===== config.mk =====
export PLATFORM = asap7
export DESIGN_NAME = traffic_signal_controller_param_flat
export DESIGN_NICKNAME = d
export VERILOG_FILES = /design/src/rtl/traffic_pkg.sv /design/src/rtl/traffic_signal_controller_param_if.sv /design/src/rtl/phase_timer.sv /design/src/rtl/traffic_signal_controller_param.sv /design/src/flat_wrapper.sv
export SDC_FILE = /design/constraint.sdc
export NUM_CORES = 1
export LEC_CHECK = 0
export BUFFER_PORTS_ARGS = -buffer_cell BUFx4_ASAP7_75t_R
export CORE_ASPECT_RATIO = 0.75
export CORE_UTILIZATION = 25
export CORNER = BC
export CTS_CLUSTER_DIAMETER = 30
export DETAILED_ROUTE_END_ITERATION = 6
export PLACE_DENSITY = 0.54
export SETUP_SLACK_MARGIN = 50.0
export SLEW_MARGIN = 20
export SYNTH_ARGS = -nofsm -noshare
export SYNTH_HDL_FRONTEND = slang
export SYNTH_SLANG_ARGS = --single-unit
export TNS_END_PERCENT = 30

===== constraint.sdc =====
# times in ps, capacitances in fF
create_clock -name clock -period 220 [get_ports clock]
set_input_delay 44 -clock clock [delete_from_list [all_inputs] [get_ports clock]]
set_output_delay 44 -clock clock [all_outputs]
set_load 2 [all_outputs]

===== src/rtl/traffic_pkg.sv =====
// ----------------------------------------------------------------------------
// traffic_pkg
// Shared definitions for the parametrised highway / country-road controller:
//   - lamp drive codes (RED / YELLOW / GREEN)
//   - 3-bit controller state encodings (also exported on the debug phase port)
//   - lamp decode helper used by the controller's output logic
// No ports (package).
// ----------------------------------------------------------------------------
package traffic_pkg;

   // Lamp drive codes
   localparam logic [1:0] RED    = 2'd0;
   localparam logic [1:0] YELLOW = 2'd1;
   localparam logic [1:0] GREEN  = 2'd2;

   // Controller states; encodings 6 and 7 are unused
   typedef enum logic [2:0] {
      HG  = 3'd0,   // highway green
      HY  = 3'd1,   // highway yellow
      AR1 = 3'd2,   // all red, clearing toward country green
      CG  = 3'd3,   // country green
      CY  = 3'd4,   // country yellow
      AR2 = 3'd5    // all red, clearing toward highway green
   } state_t;

   typedef struct packed {
      logic [1:0] hwy;
      logic [1:0] cntry;
   } lamps_t;

   // Moore lamp decode. Unused encodings fall into the HG lamp pattern so a
   // corrupted state register never shows a conflicting pair of greens.
   function automatic lamps_t decode_lamps(input logic [2:0] s);
      lamps_t l;
      l.hwy   = GREEN;
      l.cntry = RED;
      case (s)
         HY:      begin l.hwy = YELLOW; l.cntry = RED;    end
         AR1:     begin l.hwy = RED;    l.cntry = RED;    end
         CG:      begin l.hwy = RED;    l.cntry = GREEN;  end
         CY:      begin l.hwy = RED;    l.cntry = YELLOW; end
         AR2:     begin l.hwy = RED;    l.cntry = RED;    end
         default: begin l.hwy = GREEN;  l.cntry = RED;    end
      endcase
      return l;
   endfunction

endpackage


===== src/rtl/traffic_signal_controller_param_if.sv =====
// ----------------------------------------------------------------------------
// traffic_signal_controller_param_if
// Bundles the sensor input and the lamp / monitor outputs of the controller.
//   X       : country-road car present (sensor side -> controller)
//   hwy     : highway lamp code        (controller -> lamp drivers)
//   cntry   : country lamp code        (controller -> lamp drivers)
//   phase   : current state encoding   (controller -> debug / monitoring)
//   timeout : one-cycle pulse when country green was cut short by timeout
// Modports:
//   master : sensor / lamp-driver side (drives X, observes the rest)
//   slave  : controller side
// ----------------------------------------------------------------------------
interface traffic_signal_controller_param_if;
   import traffic_pkg::*;

   logic       X;
   logic [1:0] hwy;
   logic [1:0] cntry;
   logic [2:0] phase;
   logic       timeout;

   modport master (
      output X,
      input  hwy,
      input  cntry,
      input  phase,
      input  timeout
   );

   modport slave (
      input  X,
      output hwy,
      output cntry,
      output phase,
      output timeout
   );

endinterface


===== src/rtl/phase_timer.sv =====
// ----------------------------------------------------------------------------
// phase_timer
// Saturating cycle counter that measures how long the controller has been in
// its current state. It reads 0 in the first cycle of every state.
// Ports:
//   clock   : rising-edge clock
//   clear_n : asynchronous active-low reset (count -> 0)
//   restart : the state register changes on this edge; count returns to 0
//   count   : cycles spent in the current state, saturating at all-ones
// ----------------------------------------------------------------------------
module phase_timer #(
   parameter int CNT_W = 8
) (
   input  logic             clock,
   input  logic             clear_n,
   input  logic             restart,
   output logic [CNT_W-1:0] count
);

   localparam logic [CNT_W-1:0] L_SAT = '1;

   logic [CNT_W-1:0] r_count;

   // Saturation keeps ">= threshold" compares true during long dwells
   // instead of wrapping back below them.
   always_ff @(posedge clock or negedge clear_n) begin
      if (!clear_n) begin
         r_count <= '0;
      end else if (restart) begin
         r_count <= '0;
      end else if (r_count != L_SAT) begin
         r_count <= r_count + CNT_W'(1);
      end
   end

   assign count = r_count;

endmodule


===== src/rtl/traffic_signal_controller_param.sv =====
// ----------------------------------------------------------------------------
// traffic_signal_controller_param
// Highway / country-road traffic-light controller. A single phase timer
// replaces chained wait states; yellow, clearance, minimum highway green and
// maximum country green are all parameters. The country green timeout stops
// a stuck sensor from starving the highway.
// Ports:
//   clock   : rising-edge clock
//   clear_n : asynchronous active-low reset (highway green, timer cleared)
//   bus     : slave side of traffic_signal_controller_param_if
//             (X in; hwy, cntry, phase, timeout out)
// Parameters:
//   CNT_W           : phase timer width
//   Y2R_DELAY       : cycles in each yellow phase (>= 1)
//   R2G_DELAY       : all-red clearance cycles (>= 1)
//   HWY_MIN_GREEN   : minimum highway green cycles before X is honoured (>= 1)
//   CNTRY_MAX_GREEN : maximum country green cycles; 0 disables the timeout
// ----------------------------------------------------------------------------
module traffic_signal_controller_param
   import traffic_pkg::*;
#(
   parameter int CNT_W           = 8,
   parameter int Y2R_DELAY       = 3,
   parameter int R2G_DELAY       = 2,
   parameter int HWY_MIN_GREEN   = 4,
   parameter int CNTRY_MAX_GREEN = 10
) (
   input  logic                                clock,
   input  logic                                clear_n,
   traffic_signal_controller_param_if.slave    bus
);

   // Largest value the timer can hold
   localparam int L_CNT_MAX = (CNT_W >= 31) ? 0 : ((1 << CNT_W) - 1);

   // Parameter legality, evaluated at elaboration
   if (CNT_W < 1 || CNT_W > 30) begin : g_chk_cnt_w
      $error("CNT_W must be in 1..30");
   end
   if (Y2R_DELAY < 1 || Y2R_DELAY > L_CNT_MAX) begin : g_chk_y2r
      $error("Y2R_DELAY must be in 1..2**CNT_W-1");
   end
   if (R2G_DELAY < 1 || R2G_DELAY > L_CNT_MAX) begin : g_chk_r2g
      $error("R2G_DELAY must be in 1..2**CNT_W-1");
   end
   if (HWY_MIN_GREEN < 1 || HWY_MIN_GREEN > L_CNT_MAX) begin : g_chk_hmg
      $error("HWY_MIN_GREEN must be in 1..2**CNT_W-1");
   end
   if (CNTRY_MAX_GREEN < 0 || CNTRY_MAX_GREEN > L_CNT_MAX) begin : g_chk_cmg
      $error("CNTRY_MAX_GREEN must be in 0..2**CNT_W-1");
   end

   // Timer values on the last cycle of each timed phase. The timer reads 0
   // in the first cycle, so a phase of N cycles ends when the timer is N-1.
   localparam logic [CNT_W-1:0] L_Y2R_LAST = CNT_W'(Y2R_DELAY - 1);
   localparam logic [CNT_W-1:0] L_R2G_LAST = CNT_W'(R2G_DELAY - 1);
   localparam logic [CNT_W-1:0] L_HMG_LAST = CNT_W'(HWY_MIN_GREEN - 1);
   localparam logic [CNT_W-1:0] L_CMG_LAST =
      (CNTRY_MAX_GREEN > 0) ? CNT_W'(CNTRY_MAX_GREEN - 1) : '0;
   localparam bit               L_TO_EN    = (CNTRY_MAX_GREEN != 0);

   state_t           r_state;
   state_t           w_next;
   logic             r_timeout;
   logic             w_timeout_next;
   logic             w_restart;
   logic             w_to_hit;
   logic [CNT_W-1:0] w_count;
   lamps_t           w_lamps;

   // Timer restarts on every state change so each phase counts from 0
   assign w_restart = (w_next != r_state);

   phase_timer #(
      .CNT_W (CNT_W)
   ) u_phase_timer (
      .clock   (clock),
      .clear_n (clear_n),
      .restart (w_restart),
      .count   (w_count)
   );

   assign w_to_hit = L_TO_EN && (w_count == L_CMG_LAST);

   // State and timeout-pulse registers
   always_ff @(posedge clock or negedge clear_n) begin
      if (!clear_n) begin
         r_state   <= HG;
         r_timeout <= 1'b0;
      end else begin
         r_state   <= w_next;
         r_timeout <= w_timeout_next;
      end
   end

   // Next-state and Moore lamp decode. X is only looked at in HG and CG.
   always_comb begin
      w_next         = HG;
      w_timeout_next = 1'b0;
      w_lamps        = decode_lamps(r_state);
      case (r_state)
         HG: begin
            // Minimum green also applies right after a timeout, since the
            // timer was restarted on HG entry.
            w_next = (bus.X && (w_count >= L_HMG_LAST)) ? HY : HG;
         end
         HY: begin
            w_next = (w_count == L_Y2R_LAST) ? AR1 : HY;
         end
         AR1: begin
            w_next = (w_count == L_R2G_LAST) ? CG : AR1;
         end
         CG: begin
            if (!bus.X) begin
               // Car gone: normal exit, even if the timeout hits on this
               // same edge, so no pulse.
               w_next = CY;
            end else if (w_to_hit) begin
               w_next         = CY;
               w_timeout_next = 1'b1;
            end else begin
               w_next = CG;
            end
         end
         CY: begin
            w_next = (w_count == L_Y2R_LAST) ? AR2 : CY;
         end
         AR2: begin
            w_next = (w_count == L_R2G_LAST) ? HG : AR2;
         end
         default: begin
            // Unused encodings recover to highway green on the next edge
            w_next = HG;
         end
      endcase
   end

   assign bus.hwy     = w_lamps.hwy;
   assign bus.cntry   = w_lamps.cntry;
   assign bus.phase   = r_state;
   assign bus.timeout = r_timeout;

endmodule


===== src/flat_wrapper.sv =====
// flat-port wrapper written by rule: the top's interface ports become plain ports
module traffic_signal_controller_param_flat import traffic_pkg::*;
#(
   parameter int CNT_W           = 8,
   parameter int Y2R_DELAY       = 3,
   parameter int R2G_DELAY       = 2,
   parameter int HWY_MIN_GREEN   = 4,
   parameter int CNTRY_MAX_GREEN = 10
)
  (clock, clear_n, bus_X, bus_hwy, bus_cntry, bus_phase, bus_timeout);
  traffic_signal_controller_param_if bus_i ();
  input  logic clock;
  input  logic clear_n;
  input wire logic [$bits(bus_i.X)-1:0] bus_X;
  output wire logic [$bits(bus_i.hwy)-1:0] bus_hwy;
  output wire logic [$bits(bus_i.cntry)-1:0] bus_cntry;
  output wire logic [$bits(bus_i.phase)-1:0] bus_phase;
  output wire logic [$bits(bus_i.timeout)-1:0] bus_timeout;
  assign bus_i.X = bus_X;
  assign bus_hwy = bus_i.hwy;
  assign bus_cntry = bus_i.cntry;
  assign bus_phase = bus_i.phase;
  assign bus_timeout = bus_i.timeout;
  traffic_signal_controller_param #(.CNT_W(CNT_W), .Y2R_DELAY(Y2R_DELAY), .R2G_DELAY(R2G_DELAY), .HWY_MIN_GREEN(HWY_MIN_GREEN), .CNTRY_MAX_GREEN(CNTRY_MAX_GREEN)) u_core (.clock(clock), .clear_n(clear_n), .bus(bus_i));
endmodule

===== asap7_excerpts/config.mk =====
# Excerpt of asap7/config.mk
# The design's config.mk overrides what is set with ?=.
export DONT_USE_CELLS          = *x1p*_ASAP7* *xp*_ASAP7*
export DONT_USE_CELLS          += SDF* ICG*
export MIN_ROUTING_LAYER       ?= M2
export MIN_CLK_ROUTING_LAYER   ?= M4
export MAX_ROUTING_LAYER       ?= M7

===== asap7_excerpts/tech.lef =====
# Excerpt of asap7/lef/asap7_tech_1x_201209.lef
LAYER M1
  TYPE ROUTING ;
  DIRECTION VERTICAL ;
  PITCH 0.036 ;
  WIDTH 0.018 ;
END M1
LAYER M2
  TYPE ROUTING ;
  DIRECTION HORIZONTAL ;
  WIDTH 0.018 ;
  PITCH 0.045 0.036 ;
END M2
LAYER M3
  TYPE ROUTING ;
  DIRECTION VERTICAL ;
  PITCH 0.036 ;
  WIDTH 0.018 ;
END M3
LAYER M4
  TYPE ROUTING ;
  DIRECTION HORIZONTAL ;
  PITCH 0.048 ;
  WIDTH 0.024 ;
END M4
LAYER M5
  TYPE ROUTING ;
  DIRECTION VERTICAL ;
  PITCH 0.048 ;
  WIDTH 0.024 ;
END M5
LAYER M6
  TYPE ROUTING ;
  DIRECTION HORIZONTAL ;
  PITCH 0.064 ;
  WIDTH 0.032 ;
END M6
LAYER M7
  TYPE ROUTING ;
  DIRECTION VERTICAL ;
  PITCH 0.064 ;
  WIDTH 0.032 ;
  TYPE ROUTING ;
  DIRECTION VERTICAL ;
END M7
# Excerpt of asap7/lef/asap7sc7p5t_28_R_1x_220121a.lef
SITE asap7sc7p5t
  CLASS CORE ;
  SIZE 0.054 BY 0.270 ;
END asap7sc7p5t

===== asap7_excerpts/setRC.tcl =====
# Excerpt of asap7/setRC.tcl
# kohm/um and fF/um, for estimates until the routed wires are extracted.
set_layer_rc -layer M2 -resistance 4.62311E-02 -capacitance 1.84542E-01
set_layer_rc -layer M3 -resistance 3.63251E-02 -capacitance 1.53955E-01
set_layer_rc -layer M4 -resistance 2.03083E-02 -capacitance 1.89434E-01
set_layer_rc -layer M5 -resistance 1.93005E-02 -capacitance 1.71593E-01
set_layer_rc -layer M6 -resistance 1.18619E-02 -capacitance 1.76146E-01
set_layer_rc -layer M7 -resistance 1.25311E-02 -capacitance 1.47030E-01
set_wire_rc -signal -resistance 3.23151E-02 -capacitance 1.73323E-01
set_wire_rc -clock -resistance 5.13971E-02 -capacitance 1.44549E-01

===== asap7_excerpts/cells.lib =====
/* An excerpt, not the whole library; the values are those that the flow read. It holds, for a
   selection of cell families, the type with the most total area after synthesis of the first run.
   Some cells of the worst setup path after synthesis of the first run are included. Delay tables
   are given for some arcs of that path, cut to the rows and columns near its slews and loads. Of an
   arc's conditions, only those that set its delay on the path are kept. Further tables are
   examples, with their first few index points only. All files have the units and conditions of the
   first. Everything else is left out. */
/* asap7/lib/NLDM/asap7sc7p5t_INVBUF_RVT_FF_nldm_220122.lib.gz */
library (asap7sc7p5t_INVBUF_RVT_FF_nldm_211120) {
  delay_model : table_lookup;
  capacitive_load_unit (1,ff);
  leakage_power_unit : "1pW";
  time_unit : "1ps";
  voltage_unit : "1V";
  nom_temperature : 0;
  nom_voltage : 0.77;
  operating_conditions (PVT_0P77V_0C) {
    process : 1;
    temperature : 0;
    voltage : 0.77;
  }
  lu_table_template (delay_template_7x7_x1) {
    variable_1 : input_net_transition;
    variable_2 : total_output_net_capacitance;
  }
  cell (BUFx3_ASAP7_75t_R) {
    area : 0.08748;
    pin (Y) {
      direction : output;
      function : "A";
      timing () {
        related_pin : "A";
        timing_sense : positive_unate;
        timing_type : combinational;
        cell_fall (delay_template_7x7_x1) {
          index_1 ("10, 20");
          index_2 ("5.76, 11.52");
          values ( \
            "18.1104, 22.91", \
            "21.196, 26.0084" \
          );
        }
      }
    }
    pin (A) {
      direction : input;
      capacitance : 0.693513;
    }
  }
}
/* asap7/lib/NLDM/asap7sc7p5t_OA_RVT_FF_nldm_211120.lib.gz */
library (asap7sc7p5t_OA_RVT_FF_nldm_211120) {
  lu_table_template (delay_template_7x7_x1) {
    variable_1 : input_net_transition;
    variable_2 : total_output_net_capacitance;
  }
  cell (OA211x2_ASAP7_75t_R) {
    area : 0.11664;
    leakage_power () {
      value : 109.87;
    }
    pin (Y) {
      direction : output;
      function : "(A1 * B * C) + (A2 * B * C)";
    }
    pin (A1) {
      direction : input;
      capacitance : 0.541166;
    }
    pin (A2) {
      direction : input;
      capacitance : 0.570419;
    }
    pin (B) {
      direction : input;
      capacitance : 0.437017;
    }
    pin (C) {
      direction : input;
      capacitance : 0.447261;
    }
  }
  cell (OAI21x1_ASAP7_75t_R) {
    area : 0.11664;
    pin (Y) {
      direction : output;
      function : "(!A1 * !A2) + (!B)";
      timing () {
        related_pin : "B";
        timing_sense : negative_unate;
        timing_type : combinational;
        when : "(!A1 * A2)";
        cell_rise (delay_template_7x7_x1) {
          index_1 ("5, 10, 20");
          index_2 ("0.72, 1.44");
          values ( \
            "4.5153, 5.54415", \
            "5.77036, 7.0775", \
            "7.50921, 9.28714" \
          );
        }
      }
    }
    pin (A1) {
      direction : input;
      capacitance : 1.23921;
    }
    pin (A2) {
      direction : input;
      capacitance : 1.07892;
    }
    pin (B) {
      direction : input;
      capacitance : 1.37889;
    }
  }
}
/* asap7/lib/NLDM/asap7sc7p5t_SIMPLE_RVT_FF_nldm_211120.lib.gz */
library (asap7sc7p5t_SIMPLE_RVT_FF_nldm_250407) {
  lu_table_template (delay_template_7x7) {
    variable_1 : input_net_transition;
    variable_2 : total_output_net_capacitance;
  }
  cell (AND3x1_ASAP7_75t_R) {
    area : 0.08748;
    cell_leakage_power : 64.4823;
    leakage_power () {
      value : 64.4823;
    }
    pin (Y) {
      direction : output;
      function : "(A * B * C)";
    }
    pin (A) {
      direction : input;
      capacitance : 0.653322;
    }
    pin (B) {
      direction : input;
      capacitance : 0.612447;
    }
    pin (C) {
      direction : input;
      capacitance : 0.645417;
    }
  }
  cell (NOR2x2_ASAP7_75t_R) {
    area : 0.1458;
    pin (Y) {
      direction : output;
      function : "(!A * !B)";
      timing () {
        related_pin : "A";
        timing_sense : negative_unate;
        timing_type : combinational;
        cell_rise (delay_template_7x7) {
          index_1 ("5, 10, 20");
          index_2 ("2.88, 5.76");
          values ( \
            "8.7579, 12.5229", \
            "10.0268, 13.8147", \
            "11.9701, 16.1739" \
          );
        }
      }
    }
    pin (A) {
      direction : input;
      capacitance : 2.10831;
    }
    pin (B) {
      direction : input;
      capacitance : 2.22658;
    }
  }
  cell (OR2x2_ASAP7_75t_R) {
    area : 0.08748;
    pin (Y) {
      direction : output;
      function : "(A) + (B)";
      timing () {
        related_pin : "B";
        timing_sense : positive_unate;
        timing_type : combinational;
        cell_rise (delay_template_7x7) {
          index_1 ("10, 20");
          index_2 ("1.44, 2.88");
          values ( \
            "15.043, 17.3886", \
            "17.8193, 20.1622" \
          );
        }
      }
    }
    pin (A) {
      direction : input;
      capacitance : 0.574119;
    }
    pin (B) {
      direction : input;
      capacitance : 0.572042;
    }
  }
  cell (OR4x1_ASAP7_75t_R) {
    area : 0.10206;
    pin (Y) {
      direction : output;
      function : "(A) + (B) + (C) + (D)";
      timing () {
        related_pin : "A";
        timing_sense : positive_unate;
        timing_type : combinational;
        cell_fall (delay_template_7x7) {
          index_1 ("10, 20, 40, 80");
          index_2 ("0.72, 1.44, 2.88");
          values ( \
            "22.7491, 25.6279, 30.3266", \
            "25.4538, 28.3186, 33.0125", \
            "30.3312, 33.297, 38.0753", \
            "37.6556, 40.5978, 45.3613" \
          );
        }
      }
    }
    pin (A) {
      direction : input;
      capacitance : 0.65693;
    }
    pin (B) {
      direction : input;
      capacitance : 0.613645;
    }
    pin (C) {
      direction : input;
      capacitance : 0.612334;
    }
    pin (D) {
      direction : input;
      capacitance : 0.630443;
    }
  }
  cell (XNOR2x2_ASAP7_75t_R) {
    area : 0.16038;
    pin (Y) {
      direction : output;
      function : "(A * B) + (!A * !B)";
      timing () {
        related_pin : "B";
        timing_sense : negative_unate;
        timing_type : combinational;
        when : "!A";
        cell_fall (delay_template_7x7) {
          index_1 ("5, 10");
          index_2 ("1.44, 2.88");
          values ( \
            "24.56, 27.1547", \
            "25.7601, 28.3497" \
          );
        }
      }
    }
    pin (A) {
      direction : input;
      capacitance : 1.08224;
    }
    pin (B) {
      direction : input;
      capacitance : 1.01434;
    }
  }
}
/* asap7/lib/NLDM/asap7sc7p5t_SEQ_RVT_FF_nldm_220123.lib */
library (asap7sc7p5t_SEQ_RVT_FF_nldm_220123) {
  lu_table_template (delay_template_7x7) {
    variable_1 : input_net_transition;
    variable_2 : total_output_net_capacitance;
  }
  power_lut_template (passive_power_template_7x1) {
    variable_1 : input_transition_time;
  }
  cell (DFFASRHQNx1_ASAP7_75t_R) {
    area : 0.37908;
    leakage_power () {
      value : 190.671;
    }
    pin (QN) {
      direction : output;
      function : "IQN";
      timing () {
        related_pin : "CLK";
        timing_sense : non_unate;
        timing_type : rising_edge;
        cell_fall (delay_template_7x7) {
          index_1 ("5, 10, 20");
          index_2 ("2.88, 5.76");
          values ( \
            "46.7566, 56.3899", \
            "48.2945, 57.9249", \
            "51.0991, 60.73" \
          );
        }
      }
    }
    pin (CLK) {
      direction : input;
      capacitance : 0.503152;
      internal_power () {
        when : "(!D * !RESETN * !SETN * !QN)";
        rise_power (passive_power_template_7x1) {
          index_1 ("5, 10, 20");
          values ( \
            "0.3345, 0.32966, 0.324972" \
          );
        }
      }
    }
    pin (D) {
      direction : input;
      capacitance : 0.623429;
    }
    pin (RESETN) {
      direction : input;
      capacitance : 0.802909;
    }
    pin (SETN) {
      direction : input;
      capacitance : 1.16446;
    }
    ff (IQN,IQNN) {
      clear : "!SETN";
      clocked_on : "CLK";
      next_state : "!D";
      preset : "!RESETN";
    }
  }
}

# Cells and area after synthesis of the first run, for the excerpt's cell types

Instances and area:

| cell             | number | area (µm²) |
|---|---|---|
| DFFASRHQNx1      | 12     | 4.549 |
| OA211x2          | 8      | 0.933 |
| AND3x1           | 7      | 0.612 |
| OR4x1            | 6      | 0.612 |
| OAI21x1          | 3      | 0.350 |
| NOR2x2           | 2      | 0.292 |
| BUFx3            | 3      | 0.262 |
| OR2x2            | 3      | 0.262 |
| XNOR2x2          | 1      | 0.160 |
| other types (24) | 53     | 5.497 |
| total            | 98     | 13.530 |

# Cell delays on the worst setup path before layout of the first run

OpenSTA, ideal clock, no wires.

Path kind: reg2reg
Clock arrival at the launching flip-flop: 0.0 ps

Arcs:

| cell        | arc     | edges      | slew at the input (ps) | load (fF) | arc delay (ps) | output arrival (ps) |
|---|---|---|---|---|---|---|
| DFFASRHQNx1 | CLK->QN | rise->fall | 0.0                    | 5.31      | 53.3           | 53.3 |
| OR4x1       | A->Y    | fall->fall | 38.3                   | 0.69      | 29.8           | 83.1 |
| BUFx3       | A->Y    | fall->fall | 10.3                   | 6.76      | 19.0           | 102.2 |
| NOR2x2      | A->Y    | fall->rise | 14.4                   | 2.96      | 11.0           | 113.2 |
| OR2x2       | B->Y    | rise->rise | 15.0                   | 1.46      | 16.5           | 129.6 |
| XNOR2x2     | B->Y    | rise->fall | 8.9                    | 1.13      | 24.9           | 154.6 |
| OR5x1       | D->Y    | fall->fall | 7.8                    | 1.38      | 34.5           | 189.0 |
| OAI21x1     | B->Y    | fall->rise | 15.1                   | 0.62      | 6.5            | 195.5 |

Arrival time: 195.5 ps
Data required time: 204.7 ps
Path slack: 9.2 ps

==> results.sh, run 1 <==
export IMPL_status="finished clean"
export IMPL_drtIter0Drc=13
export IMPL_crit_fanout=9
export IMPL_p_switching_uw=253.8
export IMPL_worst_pin_slew_ps=40.52
export IMPL_syn_avg_cell_area_um2=0.1381
export IMPL_total_power_uw=581.6
export IMPL_finalCritPeriodShare_pct=92.19
export IMPL_synth_main_ff_cell="DFFASRHQNx1"
export IMPL_grt_pass1_vias=992
export IMPL_root_buffer="BUFx2"
export IMPL_hold_ws_ps=12.45
export IMPL_hpwlAfterDp_um=213
export IMPL_end_kind="flip-flop"
export IMPL_syn_area_um2=13.53
export IMPL_cts_hold_buf=0
export IMPL_die_width_um=10.49
export IMPL_place_gp_congestion=0.5583
export IMPL_die_area_um2=87.85
export IMPL_p_int_uw=327.7
export IMPL_ir_worst_vdd_mv=7.298
export IMPL_port_buffers=10
export IMPL_ys_seq_area_share_pct=33.62
export IMPL_final_common_cell="BUFx3"
export IMPL_place_inst=170
export IMPL_stdcell_count=181
export IMPL_worst_r2r_path_depth=7
export IMPL_synth_cell_types=33
export IMPL_cts_sinks=12
export IMPL_htreeDepth=1
export IMPL_dp_slack_ps=11.93
export IMPL_yosysWarnings=1
export IMPL_final_cell_mix="BUFx3 (18), DFFASRHQNx1 (12), TIEHIx1 (12)"
export IMPL_synth_async_sr_flop_share_pct=100.0
export IMPL_cts_tree="built"
export IMPL_row_count=23
export IMPL_grt_pass1_wl_um=463
export IMPL_die_y_um=8.371
export IMPL_via_per_inst=5.873
export IMPL_drtAntennaViolNets=0
export IMPL_synthCells=98
export IMPL_worstPathArrival_ps=219
export IMPL_drive_above_1_share_pct=45.93
export IMPL_io_pins=11
export IMPL_max_slew_margin_pct=87.34
export IMPL_hold_viol=0
export IMPL_holdCritPathClass="input pin to async pin"
export IMPL_max_cap_violations=0
export IMPL_drtPass1Iterations=2
export IMPL_synthTopCellsByArea="DFFASRHQNx1 (34%), OA211x2 (6.9%), AND3x1 (4.5%), OR4x1 (4.5%), AND4x1 (3.0%)"
export IMPL_r2r_slack_ps=17
export IMPL_start_kind="flip-flop"
export IMPL_finalClockSkew_ps=1.762
export IMPL_globalRoute_totalOverflow=0
export IMPL_clk_latency_ps=30
export IMPL_power_density_nw_per_um2=32750
export IMPL_leakage_nw=11.01
export IMPL_combPwrFrac_pct=73.0
export IMPL_globalRouteTotalUtil_pct=4.218
export IMPL_rsz0062_at_grt="yes"
export IMPL_avgRoutedWirePerCell_um=1.541
export IMPL_fin_area_um2=17.76
export IMPL_drt_total_wl_um=279
export IMPL_finalSetupViolCount=0
export IMPL_clockBufferDepth=2
export IMPL_tns_ps=0
export IMPL_yosysTopAreaCell="DFFASRHQNx1"
export IMPL_cp_required_ps=237
export IMPL_n_fill_cell=264
export IMPL_switching_share_pct=43.64
export IMPL_cts_resized_gates=0
export IMPL_path_clk_slew_ps=16
export IMPL_worstSetupPathType="flip-flop to flip-flop"
export IMPL_p_seq_share_pct=19.3
export IMPL_cts_buffers=3
export IMPL_placed_area_um2=16.72
export IMPL_antenna_cells=0
export IMPL_grt_max_degree=13
export IMPL_nets=140
export IMPL_area_growth_pct=31.25
export IMPL_setup_ws_ps=17.19
export IMPL_drc=0
export IMPL_clkPwrFrac_pct=7.6
export IMPL_yosys_area_top_type_share_pct=33.62
export IMPL_initial_utilization_pct=25.86
export IMPL_max_freq_mhz=4931
export IMPL_core_um2=52.31
export IMPL_r2r_start="u_core.bus.phase[2]$_DFF_PN0_"
export IMPL_ys_seq_elements=12
export IMPL_drv_slew=0
export IMPL_worstReg2RegEnd="u_core.u_phase_timer.count[3]$_DFFE_PN0P_"
export IMPL_utilization_pct=33.95
export IMPL_vias=1063
export IMPL_layout_min_cycle_time_ps=202.8
## power by group through the flow
stage	Combinational, mW	Clock [mW]	Sequential (mW)
4_1_cts	0.425	0.0450	0.112
3_3_place_gp	0.378	0	0.129
5_1_grt	0.444	0.0480	0.114
6_report	0.425	0.0444	0.112
2_1_floorplan	0.313	0	0.113
3_5_place_dp	0.380	0	0.130
## synthesized netlist by cell type, types with 2 or more instances
cell,count
AND2x2,4
AND3x1,7
AND4x1,4
AND4x2,3
AO21x1,2
AO32x1,2
BUFx2,2
BUFx3,3
BUFx6f,2
DFFASRHQNx1,12
INVx1,9
NAND2x1,4
NOR2x1,3
NOR2x2,2
NOR3x1,2
OA211x2,8
OAI21x1,3
OR2x2,3
OR3x1,3
OR3x4,2
OR4x1,6
## state kept, by name, summed over array words and instances (netlist names)
register	cells
u_core.u_phase_timer.count	8
u_core.bus.phase	3
u_core.bus.timeout	1
## cell type report
| cell class | instances | area [um^2] | area share, % |
|---|---|---|---|
| Clock buffer | 3 | 0.2187 | 1.232 |
| Inverter | 10 | 0.5395 | 3.038 |
| Multi-Input combinational cell | 68 | 7.698 | 43.35 |
| Sequential cell | 12 | 4.549 | 25.62 |
| Tap cell | 46 | 1.341 | 7.553 |
| Tie cell | 12 | 0.5249 | 2.956 |
| Timing Repair Buffer | 30 | 2.887 | 16.26 |
## critical path, cell delays in order (launching register included)
cell and delay (ps):
DFFASRHQNx1 43, BUFx6f 18, BUFx3 16, OR3x4 33, AO21x1 15, AND3x1 18, NOR3x2 19, OA211x2 24
## worst max-delay path by stage
stage	startpoint	endpoint	slack (ps)	cells past startpoint
floorplan	u_core.u_phase_timer.count[2]$_DFFE_PN0P_	u_core.u_phase_timer.count[1]$_DFFE_PN0P_	13	7
global placement	u_core.bus.phase[2]$_DFF_PN0_	u_core.u_phase_timer.count[7]$_DFFE_PN0P_	14	6
detailed placement	u_core.bus.phase[2]$_DFF_PN0_	u_core.u_phase_timer.count[7]$_DFFE_PN0P_	12	6
CTS	u_core.bus.phase[2]$_DFF_PN0_	u_core.u_phase_timer.count[3]$_DFFE_PN0P_	19	7
global route	u_core.u_phase_timer.count[2]$_DFFE_PN0P_	u_core.u_phase_timer.count[3]$_DFFE_PN0P_	11	6
finish	u_core.bus.phase[2]$_DFF_PN0_	u_core.u_phase_timer.count[3]$_DFFE_PN0P_	17	7
## cells by family (layout without fill, tap and decap cells)
family	after synthesis	after routing	share of synthesized area, %
AOI/OAI and AO/OA	19	19	16.27
buffers and inverters	17	43	9.159
other	1	12	0.3233
xor gates and xnor gates	2	2	2.478
and+or+nand+nor	47	47	38.15
DFF	12	12	33.62
## timing repair
| action | in CTS | in global routing |
|---|---|---|
| cloned | 0 | 0 |
| pin swaps | 6 | 0 |
| endpoints found under the setup margin | 16 | 16 |
| setup buffers | 8 | 0 |
## metal layers
layer / track usage (%) / part of all wire, % / routed length (um)
M6: 0 / 0 / 0
M3: 7.800 / 44 / 123
M2: 10.34 / 45 / 126
M7: 0 / 0 / 0
M4: 1.427 / 8.6 / 24
M5: 0.9985 / 1.8 / 5
(Power assumes the default switching activity.)
==> run 2, diff against run 1 <==
PLACE_DENSITY = 0.53   (was 0.54)
clock period = 200 ps   (was 220 ps; I/O delays follow)
==> run 2 against run 1 <==
  * Maximum frequency grew 0.38%
  * Final area increased by 9.4%
  * Flip-flop and latch count unchanged
  * Critical path type unchanged
  * The flow now finishes with violations (negative setup slack)
  * Highest routed layer unchanged
  * Sequential power rose by 12%
  * Routed wire length rose by 16%
==> results.sh, run 2 (same netlist as run 1, synthesis figures left out) <==
export IMPL_dr_wl_m4_um=28
export IMPL_grt_max_degree=13
export IMPL_rsz0062_at_grt="yes"
export IMPL_ir_worst_vdd_mv=10.66
export IMPL_combPwrFrac_pct=72.6
export IMPL_area_growth_pct=43.54
export IMPL_row_count=23
export IMPL_max_freq_mhz=4949
export IMPL_grt_pass1_vias=1110
export IMPL_drv_slew=0
export IMPL_cp_required_ps=227
export IMPL_end_kind="flip-flop"
export IMPL_n_fill_cell=263
export IMPL_switching_share_pct=42.30
export IMPL_drive_above_1_share_pct=53.42
export IMPL_finalSetupViolCount=3
export IMPL_cts_buffers=3
export IMPL_place_gp_congestion=0.4994
export IMPL_routed_wl_m3_um=154
export IMPL_p_seq_share_pct=17.1
export IMPL_clockBufferDepth=2
export IMPL_vias=1138
export IMPL_finalClockSkew_ps=1.878
export IMPL_antenna_cells=0
export IMPL_grt_pass1_wl_um=540
export IMPL_max_slew_margin_pct=84.30
export IMPL_violations="negative setup slack"
export IMPL_holdCritPathClass="input pin to async pin"
export IMPL_cts_hold_buf=0
export IMPL_start_kind="flip-flop"
export IMPL_worstSetupPathType="flip-flop to flip-flop"
export IMPL_clk_latency_ps=31
export IMPL_multiInputGateArea_um2=8.121
export IMPL_worstPathArrival_ps=229
export IMPL_max_cap_violations=0
export IMPL_crit_fanout=5
export IMPL_port_buffers=10
export IMPL_finalCritPeriodShare_pct=101.0
export IMPL_root_buffer="BUFx2"
export IMPL_total_power_uw=734.0
export IMPL_drtIter0Drc=6
export IMPL_io_pins=11
export IMPL_drt_total_wl_um=324
export IMPL_stdcell_count=192
export IMPL_avgRoutedWirePerCell_um=1.688
export IMPL_nets=150
export IMPL_hpwlAfterDp_um=235
export IMPL_dp_slack_ps=-4.542
export IMPL_layout_min_cycle_time_ps=202.0
export IMPL_power_density_nw_per_um2=37790
export IMPL_final_common_cell="BUFx3"
export IMPL_path_clk_slew_ps=18
export IMPL_cts_sinks=12
export IMPL_globalRoute_totalOverflow=0
export IMPL_setup_ws_ps=-2.050
export IMPL_via_per_inst=5.927
export IMPL_die_width_um=10.49
export IMPL_wl_m2_um=135
export IMPL_die_area_um2=87.85
export IMPL_p_int_uw=423.5
export IMPL_die_y_um=8.371
export IMPL_place_inst=177
export IMPL_initial_utilization_pct=25.86
export IMPL_cts_tree="built"
export IMPL_p_switching_uw=310.5
export IMPL_drtAntennaViolNets=0
export IMPL_worst_pin_slew_ps=50.23
export IMPL_final_cell_mix="BUFx3 (25), DFFASRHQNx1 (12), TIEHIx1 (12)"
export IMPL_hold_viol=0
export IMPL_htreeDepth=1
export IMPL_globalRouteTotalUtil_pct=4.853
export IMPL_core_um2=52.31
export IMPL_drtPass1Iterations=2
export IMPL_r2r_slack_ps=-2
export IMPL_status="finished, violations left"
export IMPL_leakage_nw=12.93
export IMPL_drc=0
export IMPL_clkPwrFrac_pct=10.3
export IMPL_regArea_um2=4.549
export IMPL_largest_register_ffs=8
-- run 2: routing by layer --
metal	up-vias	part of all wire [%]	global-route usage (%)
M1	437	-	-
M2	627	42	11.83
M3	65	48	9.419
M4	9	8.6	1.611
M5	0	1.9	0.6490
M6	0	0	0
M7	-	0	0
-- run 2: worst max-delay path, cell delays in order (launching register included) --
cell and delay, ps:
DFFASRHQNx1 57, OR4x1 38, BUFx3 18, OR3x1 24, OR2x2 21, INVx2 6, AOI21x1 7, OA211x2 27
-- run 2: stage by stage --
step | hold WS, ps | setup TNS (ps) | area [um^2] | utilization, %
floorplan | 23.10 | -7.047 | 14.01 | -
global placement | 49.60 | -7.296 | 17.39 | 33.25
detailed placement | 49.70 | -27.03 | 17.39 | 33.25
CTS | 7.830 | 0 | 19.09 | 36.48
global route | 6.895 | -38.59 | 19.42 | 37.12
finish | 7.273 | -2.410 | 19.42 | 37.12
-- run 2: what timing repair did --
item                                    CTS  global route
resized for setup                         6            11
setup buffers                             9             1
endpoints found under the setup margin   19            18
pin swaps                                10             1
cloned                                    1             0
-- run 2: power groups by stage --
| stage | registers, mW | clock network, mW | logic (mW) |
|---|---|---|---|
| 2_1_floorplan | 0.124 | 0 | 0.345 |
| 3_3_place_gp | 0.128 | 0 | 0.468 |
| 3_5_place_dp | 0.128 | 0 | 0.469 |
| 4_1_cts | 0.125 | 0.0757 | 0.518 |
| 5_1_grt | 0.127 | 0.0792 | 0.557 |
| 6_report | 0.125 | 0.0753 | 0.533 |
-- run 2: layout make-up --
type / count / area share, %
multi-input cells: 69 / 41.82
flip-flops and latches: 12 / 23.42
repair buffers: 39 / 20.12
well taps: 46 / 6.907
inverters: 10 / 3.003
tie cells: 12 / 2.703
clock buffers: 4 / 2.027
-- run 2: final timing paths --
path | start | depth (start not counted) | endpoint
hold / removal | clear_n | 1 | u_core.u_phase_timer.count[4]$_DFFE_PN0P_
max in group asynchronous | clear_n | 1 | u_core.bus.phase[2]$_DFF_PN0_
hold reg to reg | u_core.bus.phase[1]$_DFF_PN0_ | 1 | u_core.bus.phase[2]$_DFF_PN0_
min in group clock | bus_X | 3 | u_core.bus.timeout$_DFF_PN0_
setup / recovery | u_core.u_phase_timer.count[0]$_DFFE_PN0P_ | 7 | u_core.u_phase_timer.count[6]$_DFFE_PN0P_
setup reg to reg | u_core.u_phase_timer.count[0]$_DFFE_PN0P_ | 7 | u_core.u_phase_timer.count[6]$_DFFE_PN0P_
==> run 3, diff against run 2 <==
CORE_UTILIZATION = 50   (was 25)
MAX_ROUTING_LAYER = M5   (was default)
PLACE_DENSITY = 0.81   (was 0.53)
REMOVE_ABC_BUFFERS = 1   (was default)
==> run 3 against run 2 <==
  * The run still ends with negative setup slack unresolved
  * Worst setup slack better by 0.84 ps
  * Power down 2.9%
  * Worst hold slack better by 0.82 ps
  * Sequential share of layout area up 1.6 points
  * Count of clock-buffer cells in the layout unchanged
  * Global-route usage up 4.6 points
  * First-iteration DRC count rose to 9.2 times the previous value
  * Critical endpoint is now u_core.u_phase_timer.count[4]$_DFFE_PN0P_
  * Largest cell class unchanged
==> results.sh, run 3 (same netlist as run 1, synthesis figures left out) <==
export IMPL_cp_slowest_cell="DFFASRHQNx1"
export IMPL_die_area_um2=52.08
export IMPL_path_clk_slew_ps=17
export IMPL_globalRoute_totalOverflow=0
export IMPL_avgRoutedWirePerCell_um=1.684
export IMPL_worstPathArrival_ps=219
export IMPL_grt_pass1_vias=1036
export IMPL_cp_cell_sequence="INVx1, OR3x4, AO21x1, AND3x1, NOR3x2, OA211x2"
export IMPL_root_buffer="BUFx2"
export IMPL_layout_min_cycle_time_ps=201.2
export IMPL_cts_buffers=3
export IMPL_fin_area_um2=18.21
export IMPL_drv_slew=0
export IMPL_io_pins=11
export IMPL_htreeDepth=1
export IMPL_die_y_um=6.505
export IMPL_cts_hold_buf=0
export IMPL_hpwlAfterDp_um=215.3
export IMPL_r2r_slack_ps=-1
export IMPL_stdcell_count=171
export IMPL_cpPeakStageDelay_ps=49
export IMPL_setup_ws_ps=-1.210
export IMPL_worst_pin_slew_ps=40.18
export IMPL_cp_required_ps=218
export IMPL_max_slew_margin_pct=87.44
export IMPL_power_density_nw_per_um2=39150
export IMPL_globalRouteTotalUtil_pct=9.489
export IMPL_worst_r2r_path_depth=6
export IMPL_drc=0
export IMPL_final_cell_mix="BUFx3 (19), DFFASRHQNx1 (12), TIEHIx1 (12)"
export IMPL_grt_pass1_wl_um=470
export IMPL_area_growth_pct=34.59
export IMPL_die_width_um=8.006
export IMPL_clk_latency_ps=31
export IMPL_violations="negative setup slack"
export IMPL_drt_total_wl_um=288
export IMPL_start_kind="flip-flop"
export IMPL_crit_fanout=9
export IMPL_finalClockSkew_ps=2.135
export IMPL_r2r_start="u_core.u_phase_timer.count[0]$_DFFE_PN0P_"
export IMPL_place_inst=162
export IMPL_max_cap_violations=0
export IMPL_clockBufferDepth=2
export IMPL_n_fill_cell=119
export IMPL_cts_sinks=12
export IMPL_rsz0062_at_grt="yes"
export IMPL_row_count=16
export IMPL_hold_viol=0
export IMPL_max_freq_mhz=4970
export IMPL_nets=143
export IMPL_ir_worst_vdd_mv=8.863
export IMPL_hold_ws_ps=8.095
export IMPL_drtAntennaViolNets=0
export IMPL_status="finished, violations left"
export IMPL_end_kind="flip-flop"
export IMPL_holdCritPathClass="input pin to async pin"
export IMPL_vias=1078
export IMPL_worstReg2RegEnd="u_core.u_phase_timer.count[4]$_DFFE_PN0P_"
export IMPL_core_um2=25.66
export IMPL_largest_register_ffs=8
export IMPL_leakage_nw=11.78
export IMPL_placed_area_um2=16.96
export IMPL_final_common_cell="BUFx3"
export IMPL_via_per_inst=6.304
export IMPL_worstSetupPathType="flip-flop to flip-flop"
export IMPL_drive_above_1_share_pct=48.92
export IMPL_drtPass1Iterations=4
export IMPL_initial_utilization_pct=52.73
export IMPL_cts_tree="built"
export IMPL_finalSetupViolCount=6
export IMPL_drtIter0Drc=55
export IMPL_grt_max_degree=13
export IMPL_finalCritPeriodShare_pct=100.6
export IMPL_place_gp_congestion=0.5331
export IMPL_antenna_cells=0
export IMPL_port_buffers=10
export IMPL_utilization_pct=70.97
[run 3: cell types whose count changed in the layout (fill, tap and decap cells not counted), sizes merged]
cell / change
NOR3: -1
BUF: -6
[run 3: how the worst max path moves through the flow]
stage / startpoint / to / slack [ps] / depth (start not counted)
CTS: u_core.u_phase_timer.count[7]$_DFFE_PN0P_ / u_core.u_phase_timer.count[7]$_DFFE_PN0P_ / 0.5 / 6
global placement: u_core.u_phase_timer.count[7]$_DFFE_PN0P_ / u_core.u_phase_timer.count[7]$_DFFE_PN0P_ / 2 / 6
detailed placement: u_core.u_phase_timer.count[7]$_DFFE_PN0P_ / u_core.u_phase_timer.count[7]$_DFFE_PN0P_ / 0.4 / 6
global route: u_core.u_phase_timer.count[7]$_DFFE_PN0P_ / u_core.u_phase_timer.count[7]$_DFFE_PN0P_ / -5 / 6
floorplan: u_core.u_phase_timer.count[1]$_DFFE_PN0P_ / u_core.u_phase_timer.count[1]$_DFFE_PN0P_ / -17 / 6
finish: u_core.u_phase_timer.count[0]$_DFFE_PN0P_ / u_core.u_phase_timer.count[4]$_DFFE_PN0P_ / -1 / 6
[run 3: power by group]
part | internal [mW] | switching (mW)
sequential | 0.102 | 0.0203
clock | 0.0425 | 0.0315
combinational | 0.270 | 0.247
total | 0.414 | 0.298
[run 3: critical path, delay by kind of cell, from the launching register on]
kind                   cells  cell delay [ps]
DFF                        1               49
and+or+nand+nor            3               75
AOI/OAI and AO/OA          2               43
buffers and inverters      1               18
[run 3: layout make-up]
| cell class | instances | area [um^2] | share of cell area (%) |
|---|---|---|---|
| flip-flops and latches | 12 | 4.549 | 24.98 |
| inverters | 10 | 0.5686 | 3.123 |
| tie cells | 12 | 0.5249 | 2.882 |
| repair buffers | 33 | 3.426 | 18.82 |
| multi-input cells | 68 | 7.815 | 42.91 |
| well taps | 32 | 0.9331 | 5.124 |
| clock buffers | 4 | 0.3937 | 2.162 |
[run 3: metrics by stage]
stage,TNS [ps],total power [mW],setup WS (ps)
after global placement,0,0.5808,2.025
after detailed placement,0,0.5861,0.4456
after global routing,-32.18,0.7342,-4.979
after CTS,0,0.6802,0.4825
after floorplan,-66.64,0.4436,-17.11
final,-4.357,0.7128,-1.210
[run 3: what timing repair did]
action,4_1_cts,5_1_grt
setup buffers,4,1
gates resized for setup,1,8
endpoints found under the setup margin,19,18
pin swaps,2,6
cloned,0,0
[run 3: routing by layer]
layer / vias up / GRT usage, % / wire (um)
M2: 575 / 15.93 / 105
M1: 422 / - / -
M7: - / - / 0
M3: 72 / 15.08 / 141
M5: 0 / 1.627 / 6
M4: 9 / 2.722 / 34
M6: 0 / - / 0
